`src/rtl/pe_prefetch.sv`:
```
// Instruction prefetch front end: bus master fetching sequential words into a
// DEPTH-entry FIFO tagged with their addresses, with redirect flush.
module pe_prefetch #(
   parameter int unsigned        AD_LEN     = 32,
   parameter int unsigned        BUS_WIDTH  = 32,
   parameter int unsigned        INST_WIDTH = 32,
   parameter int unsigned        DEPTH      = 4,
   parameter logic [AD_LEN-1:0]  RESET_PC   = '0,
   parameter logic [AD_LEN-1:0]  PC_STEP    = AD_LEN'(4)
) (
   input  logic                      clk_i,
   input  logic                      reset_i,
   input  logic [BUS_WIDTH-1:0]      bus_data_i,
   input  logic                      bus_ack_i,
   output logic                      bus_req_o,
   output logic [AD_LEN-1:0]         bus_ad_o,
   output logic [INST_WIDTH-1:0]     inst_o,
   output logic [AD_LEN-1:0]         inst_pc_o,
   output logic                      inst_ready_o,
   input  logic                      inst_consume_i,
   input  logic                      redirect_i,
   input  logic [AD_LEN-1:0]         redirect_ad_i,
   output logic [$clog2(DEPTH):0]    level_o
);

   localparam int unsigned PTR_W = $clog2(DEPTH);
   localparam int unsigned LVL_W = PTR_W + 1;

   typedef enum logic {IDLE, REQ} state_t;

   typedef struct packed {
      logic [INST_WIDTH-1:0] inst;
      logic [AD_LEN-1:0]     pc;
   } entry_t;

   state_t              state_q, state_d;
   logic                bus_req_q, bus_req_d;
   logic [AD_LEN-1:0]   bus_ad_q, bus_ad_d;
   logic [AD_LEN-1:0]   fetch_pc_q, fetch_pc_d;
   logic [PTR_W-1:0]    wr_ptr_q, wr_ptr_d;
   logic [PTR_W-1:0]    rd_ptr_q, rd_ptr_d;
   logic [LVL_W-1:0]    count_q, count_d;
   logic                ready_q, ready_d;
   entry_t              mem_q [DEPTH];
   entry_t              mem_d [DEPTH];
   logic                push, pop;

   // Next-state: queue bookkeeping, fetch address and request FSM.
   always_comb begin
      state_d    = state_q;
      bus_ad_d   = bus_ad_q;
      fetch_pc_d = fetch_pc_q;
      wr_ptr_d   = wr_ptr_q;
      rd_ptr_d   = rd_ptr_q;
      count_d    = count_q;
      mem_d      = mem_q;
      push       = 1'b0;
      pop        = 1'b0;

      if (redirect_i) begin
         // Flush everything; an ack in this cycle is dropped on purpose.
         state_d    = IDLE;
         fetch_pc_d = redirect_ad_i;
         wr_ptr_d   = '0;
         rd_ptr_d   = '0;
         count_d    = '0;
      end else begin
         push = (state_q == REQ) && bus_ack_i;
         pop  = (count_q != '0) && inst_consume_i;

         if (push) begin
            mem_d[wr_ptr_q] = '{inst: bus_data_i[INST_WIDTH-1:0], pc: bus_ad_q};
            wr_ptr_d        = wr_ptr_q + PTR_W'(1);
            fetch_pc_d      = bus_ad_q + PC_STEP;
         end
         if (pop) begin
            rd_ptr_d = rd_ptr_q + PTR_W'(1);
         end
         count_d = count_q + LVL_W'(push) - LVL_W'(pop);

         // Requests are only launched while a free slot exists after this edge.
         case (state_q)
            IDLE: begin
               if (count_d < LVL_W'(DEPTH)) begin
                  state_d  = REQ;
                  bus_ad_d = fetch_pc_q;
               end
            end
            REQ: begin
               if (push) begin
                  if (count_d < LVL_W'(DEPTH)) begin
                     bus_ad_d = fetch_pc_d;
                  end else begin
                     state_d = IDLE;
                  end
               end
            end
            default: state_d = IDLE;
         endcase
      end

      bus_req_d = (state_d == REQ);
      ready_d   = (count_d != '0);
   end

   // State registers with synchronous reset.
   always_ff @(posedge clk_i) begin
      if (reset_i) begin
         state_q    <= IDLE;
         bus_req_q  <= 1'b0;
         bus_ad_q   <= RESET_PC;
         fetch_pc_q <= RESET_PC;
         wr_ptr_q   <= '0;
         rd_ptr_q   <= '0;
         count_q    <= '0;
         ready_q    <= 1'b0;
         mem_q      <= '{default: '0};
      end else begin
         state_q    <= state_d;
         bus_req_q  <= bus_req_d;
         bus_ad_q   <= bus_ad_d;
         fetch_pc_q <= fetch_pc_d;
         wr_ptr_q   <= wr_ptr_d;
         rd_ptr_q   <= rd_ptr_d;
         count_q    <= count_d;
         ready_q    <= ready_d;
         mem_q      <= mem_d;
      end
   end

   assign bus_req_o    = bus_req_q;
   assign bus_ad_o     = bus_ad_q;
   assign inst_o       = mem_q[rd_ptr_q].inst;
   assign inst_pc_o    = mem_q[rd_ptr_q].pc;
   assign inst_ready_o = ready_q;
   assign level_o      = count_q;

endmodule
```
`config.mk`:
```
export PLATFORM = asap7
export DESIGN_NAME = pe_prefetch
export DESIGN_NICKNAME = d
export VERILOG_FILES = /design/src/rtl/pe_prefetch.sv
export SDC_FILE = /design/constraint.sdc
export NUM_CORES = 1
export LEC_CHECK = 0
export ABC_AREA = 1
export BUFFER_PORTS_ARGS = -buffer_cell BUFx4_ASAP7_75t_R
export CAP_MARGIN = 20
export CORE_MARGIN = 1
export CORE_UTILIZATION = 61
export CORNER = WC
export DETAILED_ROUTE_END_ITERATION = 12
export PLACE_DENSITY = 0.83
export SYNTH_ARGS = -nofsm -noshare
export SYNTH_HDL_FRONTEND = slang
export SYNTH_SLANG_ARGS = --single-unit
```
`constraint.sdc`:
```
# times in ps, capacitances in fF
create_clock -name clk_i -period 860 [get_ports clk_i]
set_clock_uncertainty 20 [all_clocks]
set_input_delay 215 -clock clk_i [delete_from_list [all_inputs] [get_ports clk_i]]
set_output_delay 215 -clock clk_i [all_outputs]
set_load 2 [all_outputs]
```
==> out/summary.log, run 1 <==
INFO  floorplanning  die-width=22.9µm
INFO  synth          synthCells=2288
INFO  grt            grt_start_max_net_pins=97
INFO  synth          ys.flop_type=DFFHQNx1_ASAP7_75t_R
INFO  synth          synthDistinctLibCells=32
INFO  timing         max_clock_freq=1220MHz
INFO  finish         final_cell_count_no_fill=2257
INFO  detailed_routing post_drt_wl_per_cell=2.07µm
INFO  finish         antenna_cells=0
INFO  finish         num-fill-cells=2255
INFO  cts            postCtsSetupRepairBufs=0
INFO  grt            grt_usage=10.6%
INFO  timing         maxSlewHeadroom=11.1%
INFO  finish         multi_input_area=116µm²
INFO  synth          synth.avg_cell_area=0.116µm²
INFO  detailed_routing dr.first_iter.drc_count=511
INFO  grt            grt_pass1_wl=7520µm
INFO  place          gp_routability_congestion=0.546
INFO  power_and_ir_drop cellLeakagePower=3560nW
INFO  floorplanning  dieHeight=22.9µm
INFO  detailed_routing routed_wl=4660µm
INFO  synth          area_of_the_mapped_netlist=265µm²
INFO  floorplanning  floorplan.initialDensity=62.2%
INFO  setup_path     crit_path_start_kind=register
INFO  place          buffer_ports.inserted=169
INFO  synth          post_synth_main_area_contributors=DFFHQNx1_ASAP7_75t_R 36%, NAND2x1_ASAP7_75t_R 12%, OA211x2_ASAP7_75t_R 12%, AO21x1_ASAP7_75t_R 10%, BUFx2_ASAP7_75t_R 7.4%
INFO  grt            top_usage_layer=M2
INFO  timing         fin_tns_setup=0ps
INFO  detailed_routing drc_errors=0
INFO  floorplanning  row_count=76
INFO  grt            gr-usage-m4=2.52%
INFO  detailed_routing viasPerCell=7.35
INFO  cts            clock_tree.root_cell=BUFx4_ASAP7_75t_R
INFO  setup_path     cp_data_required_time=625ps
INFO  timing         tightest_slew=285ps
INFO  timing         grt_setup_unrepaired=no
INFO  finish         final_layout_size_suffix_gt1_share=28.7%
INFO  cts            htree_levels=2
INFO  place          placement.setup.worst_slack=98.0ps
INFO  setup_path     worst_setup_path_end_kind=output pin
INFO  grt            total_overflow_reported_by_the_global_router=0
INFO  power_and_ir_drop p_switching=0.000191W
INFO  place          post_detail_place_hpwl=3030µm
INFO  cts            ctsLongestPathBuffers=3
INFO  cts            clkSinkCount=329
INFO  synth          ys_async_sr_fraction=0%
INFO  floorplanning  coreArea=427µm²
INFO  setup_path     timing_worst_setup_path_type=register to output pin
INFO  detailed_routing drtPass1Iterations=4
INFO  synth          synth-seq-area-share=36.1%
INFO  setup_path     critical_path_arrival=581ps
INFO  synth          ys_top_cells_by_count=356 x NAND2x1_ASAP7_75t_R, 338 x INVx1_ASAP7_75t_R, 329 x DFFHQNx1_ASAP7_75t_R
INFO  power_and_ir_drop netSwitchingFraction=24.5%
INFO  finish         finish.net_count=2147
INFO  place          dp.cells=2185
INFO  power_and_ir_drop share_seq_of_total_power=50.2%
INFO  detailed_routing final_antenna_net_count=0
INFO  grt            via_count_of_the_first_global_routing_pass=15600
INFO  synth          yosys_warnings=1
INFO  power_and_ir_drop p_per_area=2970nW/µm²
INFO  synth          synth_top_cell_area_share=36.1%
INFO  power_and_ir_drop p_total=0.000777W
INFO  floorplanning  fp.dieArea=522µm²
INFO  timing         final-hold-violation-count=0
INFO  finish         final_util=61.4%
INFO  synth          yosys.area.top_type=DFFHQNx1_ASAP7_75t_R
INFO  cts            worst_skew_pair.late_latency=146ps
INFO  job            cap_violations=0
INFO  timing         timing.final.ws_setup=43.6ps
INFO  synth          post-synth-top-count-cell=NAND2x1_ASAP7_75t_R
INFO  run_status     run_status=finished clean
INFO  timing         slew_viol_final=0
INFO  cts            cts-buffers-inserted=42
INFO  timing         report.final.setup_viol=0
INFO  grt            m3_usage=21.5%
INFO  floorplanning  io_pins=170
INFO  power_and_ir_drop comb_power_share=12.3%
INFO  power_and_ir_drop clockPowerShare=37.5%
INFO  synth          synth_seq_cells=329
INFO  grt            m2_use_gr=25.3%
INFO  power_and_ir_drop power.ir.vdd_worst=1300µV
INFO  worst_hold_path path_type_of_the_worst_min_delay_path=register to register
INFO  synth          syn-num-nets=2358
INFO  setup_path     timing.critical_path.fanout_max=33
INFO  timing         final_min_period_over_clock_period=94.9%
INFO  power_and_ir_drop power.internal=0.000583W
INFO  finish         area.sequential=96.0µm²
INFO  cts            clock_tree_from_tritoncts=built
INFO  timing         finalCriticalPeriod=816ps
INFO  finish         area_growth=-1.36%
INFO  cts            clkSlewWorstSetupHoldPaths=23ps
INFO  detailed_routing routed-via-count=16600
what timing repair did:
action                     CTS  global route
setup endpoints to repair    0             1
gates resized for setup      0             1
hold buffers                 0             0
sequential cells by signal, summed over array words and instances (netlist names):
| register | count |
|---|---|
| mem_q | 256 |
| bus_ad_o | 32 |
| fetch_pc_q | 32 |
| level_o | 3 |
| rd_ptr_q | 2 |
| wr_ptr_q | 2 |
| bus_req_o | 1 |
| inst_ready_o | 1 |
final timing paths:
path / depth (start not counted) / slack (ps) / startpoint / to
hold / removal: 3 / 76 / fetch_pc_q[8] / bus_ad_o[8]
setup / recovery: 6 / 44 / rd_ptr_q[0] / inst_pc_o[29]
setup reg to reg: 6 / 196 / bus_req_o / mem_q[101]
hold reg to reg: 3 / 76 / fetch_pc_q[8] / bus_ad_o[8]
kinds of logic (layout without fill, tap and decap cells):
| group | Yosys count | in the layout | synth area share [%] |
|---|---|---|---|
| buf+inv | 799 | 616 | 20.3 |
| compound gates | 693 | 693 | 27.0 |
| simple gates | 451 | 451 | 15.6 |
| flops | 329 | 329 | 36.1 |
| xor+xnor | 15 | 15 | 0.928 |
| fa+ha+maj | 1 | 1 | 0.0769 |
stage by stage:
| step | instance area (µm²) | hold slack (ps) |
|---|---|---|
| after floorplan | 265 | 74.9 |
| after global placement | 252 | 78.1 |
| after detailed placement | 252 | 78.5 |
| after CTS | 262 | 76.3 |
| after global routing | 262 | 79.5 |
| final | 262 | 75.9 |
per-layer routing:
metal  wire (µm)  vias up
M7             0        -
M1             -     6654
M4           451      142
M6             0        0
M5           117        0
M2          1830     8863
M3          2260      929
cell type report:
cell class	instances	area share, %
Multi-Input combinational cell	1160	44.1
Sequential cell	329	36.7
Clock buffer	71	3.84
Timing Repair Buffer	195	7.66
Inverter	349	5.97
Clock inverter	1	0.0278
Tap cell	152	1.69
cell usage in the layout (no fill, tap or decap), types with 2 or more instances in the layout:
cell type	synthesis	routed
AND2x4_ASAP7_75t_R	2	2
OAI21x1_ASAP7_75t_R	34	34
DFFHQNx1_ASAP7_75t_R	329	327
XOR2x1_ASAP7_75t_R	4	4
NAND2x1_ASAP7_75t_R	356	356
AOI21x1_ASAP7_75t_R	66	66
NOR2x1_ASAP7_75t_R	35	35
AND2x2_ASAP7_75t_R	14	14
DFFHQNx3_ASAP7_75t_R	0	2
BUFx8_ASAP7_75t_R	0	40
NAND3x2_ASAP7_75t_R	3	3
NAND2x2_ASAP7_75t_R	2	2
AOI22x1_ASAP7_75t_R	2	2
BUFx6f_ASAP7_75t_R	25	9
INVx1_ASAP7_75t_R	338	333
INVx3_ASAP7_75t_R	2	5
INVx2_ASAP7_75t_R	9	10
OA211x2_ASAP7_75t_R	262	262
XOR2x2_ASAP7_75t_R	11	11
BUFx2_ASAP7_75t_R	270	22
BUFx3_ASAP7_75t_R	139	3
BUFx5_ASAP7_75t_R	0	5
NAND3x1_ASAP7_75t_R	5	5
BUFx4f_ASAP7_75t_R	8	12
AND4x1_ASAP7_75t_R	4	4
OA21x2_ASAP7_75t_R	19	19
NOR2x2_ASAP7_75t_R	5	5
OR3x1_ASAP7_75t_R	6	6
AND3x1_ASAP7_75t_R	17	17
AO21x1_ASAP7_75t_R	310	310
BUFx4_ASAP7_75t_R	0	174
worst max-delay path: stages (launching register included):
cell and delay, ps:
DFFHQNx3_ASAP7_75t_R 113, INVx3_ASAP7_75t_R 73, BUFx5_ASAP7_75t_R 93, AO21x1_ASAP7_75t_R 42, AO21x1_ASAP7_75t_R 28, NAND2x1_ASAP7_75t_R 17
BUFx4_ASAP7_75t_R 43
power by group through the flow:
stage	clock network, W	registers [W]	logic [W]
global placement	0	0.000402	0.0000945
CTS	0.000292	0.000390	0.0000959
global route	0.000305	0.000391	0.000100
floorplan	0	0.000389	0.0000937
detailed placement	0	0.000402	0.0000954
finish	0.000291	0.000390	0.0000955
Power figures use the tool's default switching activity.
==> inputs of run 2 (changes only) <==
--- a/config.mk
+++ b/config.mk
@@ -8,11 +8,14 @@
 export ABC_AREA = 1
 export BUFFER_PORTS_ARGS = -buffer_cell BUFx4_ASAP7_75t_R
 export CAP_MARGIN = 20
+export CELL_PAD_IN_SITES_DETAIL_PLACEMENT = 1
+export CELL_PAD_IN_SITES_GLOBAL_PLACEMENT = 2
 export CORE_MARGIN = 1
-export CORE_UTILIZATION = 61
+export CORE_UTILIZATION = 39
 export CORNER = WC
+export CTS_CLUSTER_SIZE = 12
 export DETAILED_ROUTE_END_ITERATION = 12
-export PLACE_DENSITY = 0.83
+export PLACE_DENSITY_LB_ADDON = 0.1
 export SYNTH_ARGS = -nofsm -noshare
 export SYNTH_HDL_FRONTEND = slang
 export SYNTH_SLANG_ARGS = --single-unit
==> run 2 against run 1 <==
Net effect: flip-flop and latch count did not move; setup slack got worse by 14 ps; combinational power rose by 2%; maximum frequency fell by 1.7%; first-iteration DRC count fell by 15%; cell count rose by 3.2%; critical path depth fell by 1; global-route usage fell by 2.1 points; hold slack got worse by 4.4 ps.
==> out/summary.log, run 2 (synthesized netlist as in run 1, its figures left out) <==
INFO  timing         report.final.setup_viol=0
INFO  timing         grt_setup_unrepaired=no
INFO  cts            clkSlewWorstSetupHoldPaths=19ps
INFO  cts            htree_levels=1
INFO  cts            clock_tree_from_tritoncts=built
INFO  power_and_ir_drop power.internal=0.000615W
INFO  detailed_routing dr.first_iter.drc_count=436
INFO  timing         fin_tns_setup=0ps
INFO  timing         final-hold-violation-count=0
INFO  cts            cts.hold.buffers_added=0
INFO  finish         final_common_cell=NAND2x1_ASAP7_75t_R
INFO  setup_path     reg2reg_setup_slack=206ps
INFO  grt            grt_usage=8.48%
INFO  timing         final_min_period_over_clock_period=96.6%
INFO  place          buffer_ports.inserted=169
INFO  setup_path     worst_setup_path_end_kind=output pin
INFO  setup_path     crit_path_start_kind=register
INFO  grt            grt_start_max_net_pins=89
INFO  job            cap_violations=0
INFO  timing         finalCriticalPeriod=831ps
INFO  timing         hold_slack=71.5ps
INFO  setup_path     critical_path_arrival=596ps
INFO  worst_hold_path hold_depth=2
INFO  timing         maxSlewHeadroom=24.1%
INFO  place          gp_routability_congestion=0.542
INFO  power_and_ir_drop power.ir.vdd_worst=1630µV
INFO  power_and_ir_drop clockPowerShare=40.5%
INFO  floorplanning  io_pins=170
INFO  worst_hold_path path_type_of_the_worst_min_delay_path=register to register
INFO  finish         largest_reg_by_ff_count=mem_q
INFO  timing         timing.final.ws_setup=29.3ps
INFO  power_and_ir_drop comb_power_share=11.8%
INFO  setup_path     timing.critical_path.fanout_max=88
INFO  setup_path     critPathMaxStageDelay=154ps
INFO  power_and_ir_drop p_switching=0.000203W
INFO  power_and_ir_drop netSwitchingFraction=24.7%
INFO  detailed_routing drtPass1Iterations=4
INFO  floorplanning  row_count=96
INFO  power_and_ir_drop p_per_area=3090nW/µm²
INFO  cts            clock_tree.root_cell=BUFx8_ASAP7_75t_R
INFO  timing         tightest_slew=243ps
INFO  place          post_detail_place_hpwl=3570µm
INFO  place          placed_area=256µm²
INFO  worst_hold_path worst_hold_startpoint=fetch_pc_q[14]
INFO  finish         most-common-layout-cells=356 x NAND2x1_ASAP7_75t_R, 333 x INVx1_ASAP7_75t_R, 327 x DFFHQNx1_ASAP7_75t_R
INFO  finish         design_area=266µm²
INFO  run_status     run_status=finished clean
INFO  cts            cts-buffers-inserted=31
INFO  detailed_routing routed_wl=5640µm
INFO  floorplanning  coreArea=675µm²
INFO  cts            worst_skew_pair.late_latency=144ps
INFO  setup_path     reg2reg_from=level_o[1]
INFO  finish         num-fill-cells=4180
INFO  detailed_routing final_antenna_net_count=0
INFO  timing         max_clock_freq=1200MHz
INFO  finish         final_util=39.5%
INFO  setup_path     timing.critical_path.cells=BUFx6f, AO21x1, AO21x1, NAND2x1, BUFx4
INFO  setup_path     r2r_end=bus_ad_o[26]
INFO  setup_path     cp_common_cell=AO21x1_ASAP7_75t_R
INFO  detailed_routing routed-via-count=16400
INFO  floorplanning  die-width=28.1µm
INFO  power_and_ir_drop cellLeakagePower=3650nW
INFO  setup_path     cp_data_required_time=625ps
INFO  cts            clkSinkCount=329
INFO  place          placement.setup.worst_slack=95.0ps
INFO  timing         slew_viol_final=0
INFO  grt            grt_pass1_wl=8760µm
INFO  setup_path     reg2regPathDepth=11
INFO  grt            via_count_of_the_first_global_routing_pass=16100
INFO  finish         area_growth=0.335%
INFO  detailed_routing viasPerCell=7.06
INFO  cts            ctsLongestPathBuffers=3
INFO  worst_hold_path timing.hold.worst_endpoint=bus_ad_o[14]
INFO  setup_path     timing_worst_setup_path_type=register to output pin
INFO  setup_path     critPathSlowestCell=DFFHQNx3_ASAP7_75t_R
INFO  floorplanning  dieHeight=28.1µm
INFO  power_and_ir_drop share_seq_of_total_power=47.7%
INFO  finish         final_layout_size_suffix_gt1_share=28.1%
INFO  floorplanning  floorplan.initialDensity=39.3%
INFO  floorplanning  fp.dieArea=789µm²
INFO  finish         antenna_cells=0
INFO  finish         largest_reg_flops=256
INFO  grt            total_overflow_reported_by_the_global_router=0
INFO  detailed_routing post_drt_wl_per_cell=2.42µm
INFO  cts            postCtsSetupRepairBufs=0
INFO  detailed_routing drc_errors=0
INFO  finish         finish.net_count=2148
[run 2: how the worst max path moves through the flow]
stage / from / endpoint / cells past startpoint
6_report: rd_ptr_q[1] / inst_pc_o[14] / 5
3_3_place_gp: bus_ack_i / bus_ad_o[4] / 11
4_1_cts: rd_ptr_q[1] / inst_o[17] / 6
3_5_place_dp: bus_ack_i / bus_ad_o[4] / 11
5_1_grt: rd_ptr_q[1] / inst_pc_o[16] / 6
2_1_floorplan: bus_ack_i / bus_ad_o[17] / 13
[run 2: power groups by stage]
stage / logic (W) / registers (W) / clock network (W)
2_1_floorplan: 0.0000937 / 0.000389 / 0
3_3_place_gp: 0.0000979 / 0.000403 / 0
3_5_place_dp: 0.0000981 / 0.000403 / 0
4_1_cts: 0.0000985 / 0.000392 / 0.000340
5_1_grt: 0.000103 / 0.000393 / 0.000353
6_report: 0.0000971 / 0.000392 / 0.000333
[run 2: cell type report]
| type | instances | area (µm²) | area share [%] |
|---|---|---|---|
| multi-input combinational | 1160 | 116 | 43.4 |
| inverter | 349 | 15.8 | 5.95 |
| tap | 241 | 7.03 | 2.64 |
| timing repair buffer | 207 | 21.4 | 8.03 |
| sequential | 329 | 96.0 | 36.1 |
| clock buffer | 43 | 10.4 | 3.90 |
| clock inverter | 1 | 0.117 | 0.0438 |
[run 2: repair_timing]
action / 4_1_cts / 5_1_grt
gates cloned: 0 / 0
gates resized for setup: 2 / 2
endpoints found under the setup margin: 10 / 10
pin swaps: 0 / 0
[run 2: routing by layer]
metal | global-route usage [%] | routed length [µm]
M7 | 0 | 0
M6 | 0 | 0
M5 | 1.23 | 100
M4 | 2.07 | 343
M3 | 16.6 | 2590
M2 | 21.4 | 2610
[run 2: through the flow]
stage	total power [W]	cells
final	0.000822	2330
after global routing	0.000848	2330
after CTS	0.000831	2330
after detailed placement	0.000501	2286
after global placement	0.000501	2286
after floorplan	0.000483	2288
[run 2: critical path: cells and delay by family (launching register included)]
kind | cells | cell delay, ps
compound gates | 2 | 94
buf+inv | 2 | 148
flops | 1 | 154
simple gates | 1 | 36
==> inputs of run 3 (changes only) <==
--- a/config.mk
+++ b/config.mk
@@ -15,7 +15,9 @@
 export CORNER = WC
 export CTS_CLUSTER_SIZE = 12
 export DETAILED_ROUTE_END_ITERATION = 12
+export MAX_ROUTING_LAYER = M5
 export PLACE_DENSITY_LB_ADDON = 0.1
+export SKIP_CTS_REPAIR_TIMING = 1
 export SYNTH_ARGS = -nofsm -noshare
 export SYNTH_HDL_FRONTEND = slang
 export SYNTH_SLANG_ARGS = --single-unit
==> run 3 against run 2 <==
Net effect: final area shrank 0.14%; flip-flop and latch count stayed put; sequential power about the same; total power up 0.66%; count of clock-buffer cells in the layout grew 1; critical path depth grew 1; core utilization down 0.054 points; global-route usage increased by 2.5 points; register-to-register slack worse by 7 ps.
==> out/summary.log, run 3 (synthesized netlist as in run 1, its figures left out) <==
INFO  detailed_routing final_antenna_net_count=0
INFO  floorplanning  coreArea=675µm²
INFO  finish         final_util=39.4%
INFO  place          gp_routability_congestion=0.590
INFO  run_status     run_status=finished clean
INFO  timing         grt_setup_unrepaired=no
INFO  finish         final_common_cell=NAND2x1_ASAP7_75t_R
INFO  finish         largest_reg_flops=256
INFO  cts            worst_skew_pair.late_latency=148ps
INFO  floorplanning  dieHeight=28.1µm
INFO  grt            total_overflow_reported_by_the_global_router=0
INFO  setup_path     critPathSlowestCell=DFFHQNx3_ASAP7_75t_R
INFO  cts            ctsLongestPathBuffers=3
INFO  setup_path     critPathMaxStageDelay=147ps
INFO  timing         tightest_slew=266ps
INFO  place          buffer_ports.inserted=169
INFO  floorplanning  die-width=28.1µm
INFO  setup_path     crit_path_start_kind=register
INFO  setup_path     timing.critical_path.fanout_max=51
INFO  cts            clkSinkCount=329
INFO  setup_path     critical_path_arrival=596ps
INFO  timing         max_clock_freq=1200MHz
INFO  cts            clock_tree_from_tritoncts=built
INFO  timing         finalCriticalPeriod=831ps
INFO  grt            m3_usage=16.3%
INFO  setup_path     timing_worst_setup_path_type=register to output pin
INFO  timing         final-hold-violation-count=0
INFO  finish         finish.net_count=2146
INFO  timing         report.final.setup_viol=0
INFO  timing         slew_viol_final=0
INFO  cts            clkSlewWorstSetupHoldPaths=19ps
INFO  cts            clock_tree.root_cell=BUFx8_ASAP7_75t_R
INFO  detailed_routing m3_length=2570µm
INFO  detailed_routing route.layer.m2.wl=2710µm
INFO  power_and_ir_drop p_per_area=3110nW/µm²
INFO  place          placement.setup.worst_slack=93.0ps
INFO  finish         num-fill-cells=4150
INFO  finish         area_growth=0.198%
INFO  worst_hold_path path_type_of_the_worst_min_delay_path=register to register
INFO  floorplanning  fp.dieArea=789µm²
INFO  detailed_routing routed-via-count=16400
INFO  finish         largest_reg_by_ff_count=mem_q
INFO  timing         maxSlewHeadroom=17.0%
INFO  job            cap_violations=0
INFO  detailed_routing routed-wl-m4=276µm
INFO  setup_path     worst_setup_path_end_kind=output pin
INFO  setup_path     cp_common_cell=AO21x1_ASAP7_75t_R
INFO  grt            m2_use_gr=21.9%
INFO  detailed_routing drtPass1Iterations=4
INFO  setup_path     critical_path_buf_inv_count=3
INFO  grt            via_count_of_the_first_global_routing_pass=15900
INFO  finish         antenna_cells=0
INFO  grt            gr-usage-m4=1.72%
INFO  power_and_ir_drop power.ir.vdd_worst=1470µV
INFO  power_and_ir_drop cellLeakagePower=3630nW
INFO  place          placed_area=255µm²
INFO  setup_path     top_cell_family_by_delay_on_the_critical_path=buffers and inverters
INFO  setup_path     timing.critical_path.cells=INVx8, BUFx6f, AO21x1, AO21x1, NAND2x1, BUFx4
INFO  detailed_routing routed_wl=5650µm
INFO  floorplanning  row_count=96
INFO  finish         final_layout_size_suffix_gt1_share=28.1%
INFO  timing         timing.final.ws_setup=28.6ps
INFO  cts            htree_levels=1
INFO  floorplanning  floorplan.initialDensity=39.3%
INFO  detailed_routing dr.first_iter.drc_count=502
INFO  setup_path     cp_data_required_time=625ps
INFO  floorplanning  io_pins=170
INFO  timing         final_min_period_over_clock_period=96.7%
INFO  grt            grt_usage=11.0%
INFO  grt            grt_start_max_net_pins=89
INFO  timing         hold_slack=71.6ps
INFO  grt            grt_pass1_wl=8670µm
INFO  detailed_routing viasPerCell=7.04
INFO  finish         design_area=266µm²
INFO  detailed_routing post_drt_wl_per_cell=2.43µm
INFO  grt            top_usage_layer=M2
INFO  finish         most-common-layout-cells=356 x NAND2x1_ASAP7_75t_R, 333 x INVx1_ASAP7_75t_R, 327 x DFFHQNx1_ASAP7_75t_R
INFO  detailed_routing drc_errors=0
INFO  cts            cts-buffers-inserted=31
INFO  place          post_detail_place_hpwl=3590µm
## run 3: cell count changes in the layout (fill, tap and decap cells not counted)
cell                   delta
BUFx6f_ASAP7_75t_R        -6
BUFx5_ASAP7_75t_R         +5
BUFx2_ASAP7_75t_R         +3
BUFx3_ASAP7_75t_R         -3
INVx8_ASAP7_75t_R         +2
CKINVDCx8_ASAP7_75t_R     -1
## run 3: final cells by class
cell class,count,area (µm²),share of cell area [%]
repair buffers,205,21.0,7.88
clock inverters,2,0.262,0.0987
multi-input cells,1160,116,43.4
inverters,349,15.7,5.89
well taps,241,7.03,2.64
clock buffers,44,10.5,3.93
flip-flops and latches,329,96.0,36.1
## run 3: final timing paths
check | slack, ps | end | startpoint | cells past startpoint
min | 72 | bus_ad_o[25] | fetch_pc_q[25] | 3
min reg2reg | 72 | bus_ad_o[25] | fetch_pc_q[25] | 3
max | 29 | inst_pc_o[16] | rd_ptr_q[1] | 6
max reg2reg | 198 | bus_ad_o[28] | level_o[1] | 11
## run 3: routing by layer
layer | share of wire (%) | vias to the layer above
M6 | 0 | 0
M3 | 45 | 494
M4 | 4.9 | 109
M7 | 0 | -
M2 | 48 | 9152
M5 | 1.8 | 0
M1 | - | 6637
## run 3: per-stage QoR
stage,setup TNS (ps),total power (W),std cells
after global placement,0,0.000501,2284
after global routing,0,0.000854,2330
after detailed placement,0,0.000501,2284
final,0,0.000828,2330
after floorplan,0,0.000483,2288
after CTS,-13.5,0.000835,2330
## run 3: worst min-delay path, stage by stage, from the launching register on
cell,delay [ps]
DFFHQNx1_ASAP7_75t_R,73
NAND2x1_ASAP7_75t_R,16
OAI21x1_ASAP7_75t_R,15
AOI21x1_ASAP7_75t_R,13
## run 3: power breakdown
part | switching [W] | internal [W]
logic | 0.0000496 | 0.0000450
registers | 0.0000172 | 0.000374
clock network | 0.000139 | 0.000199
total | 0.000206 | 0.000618
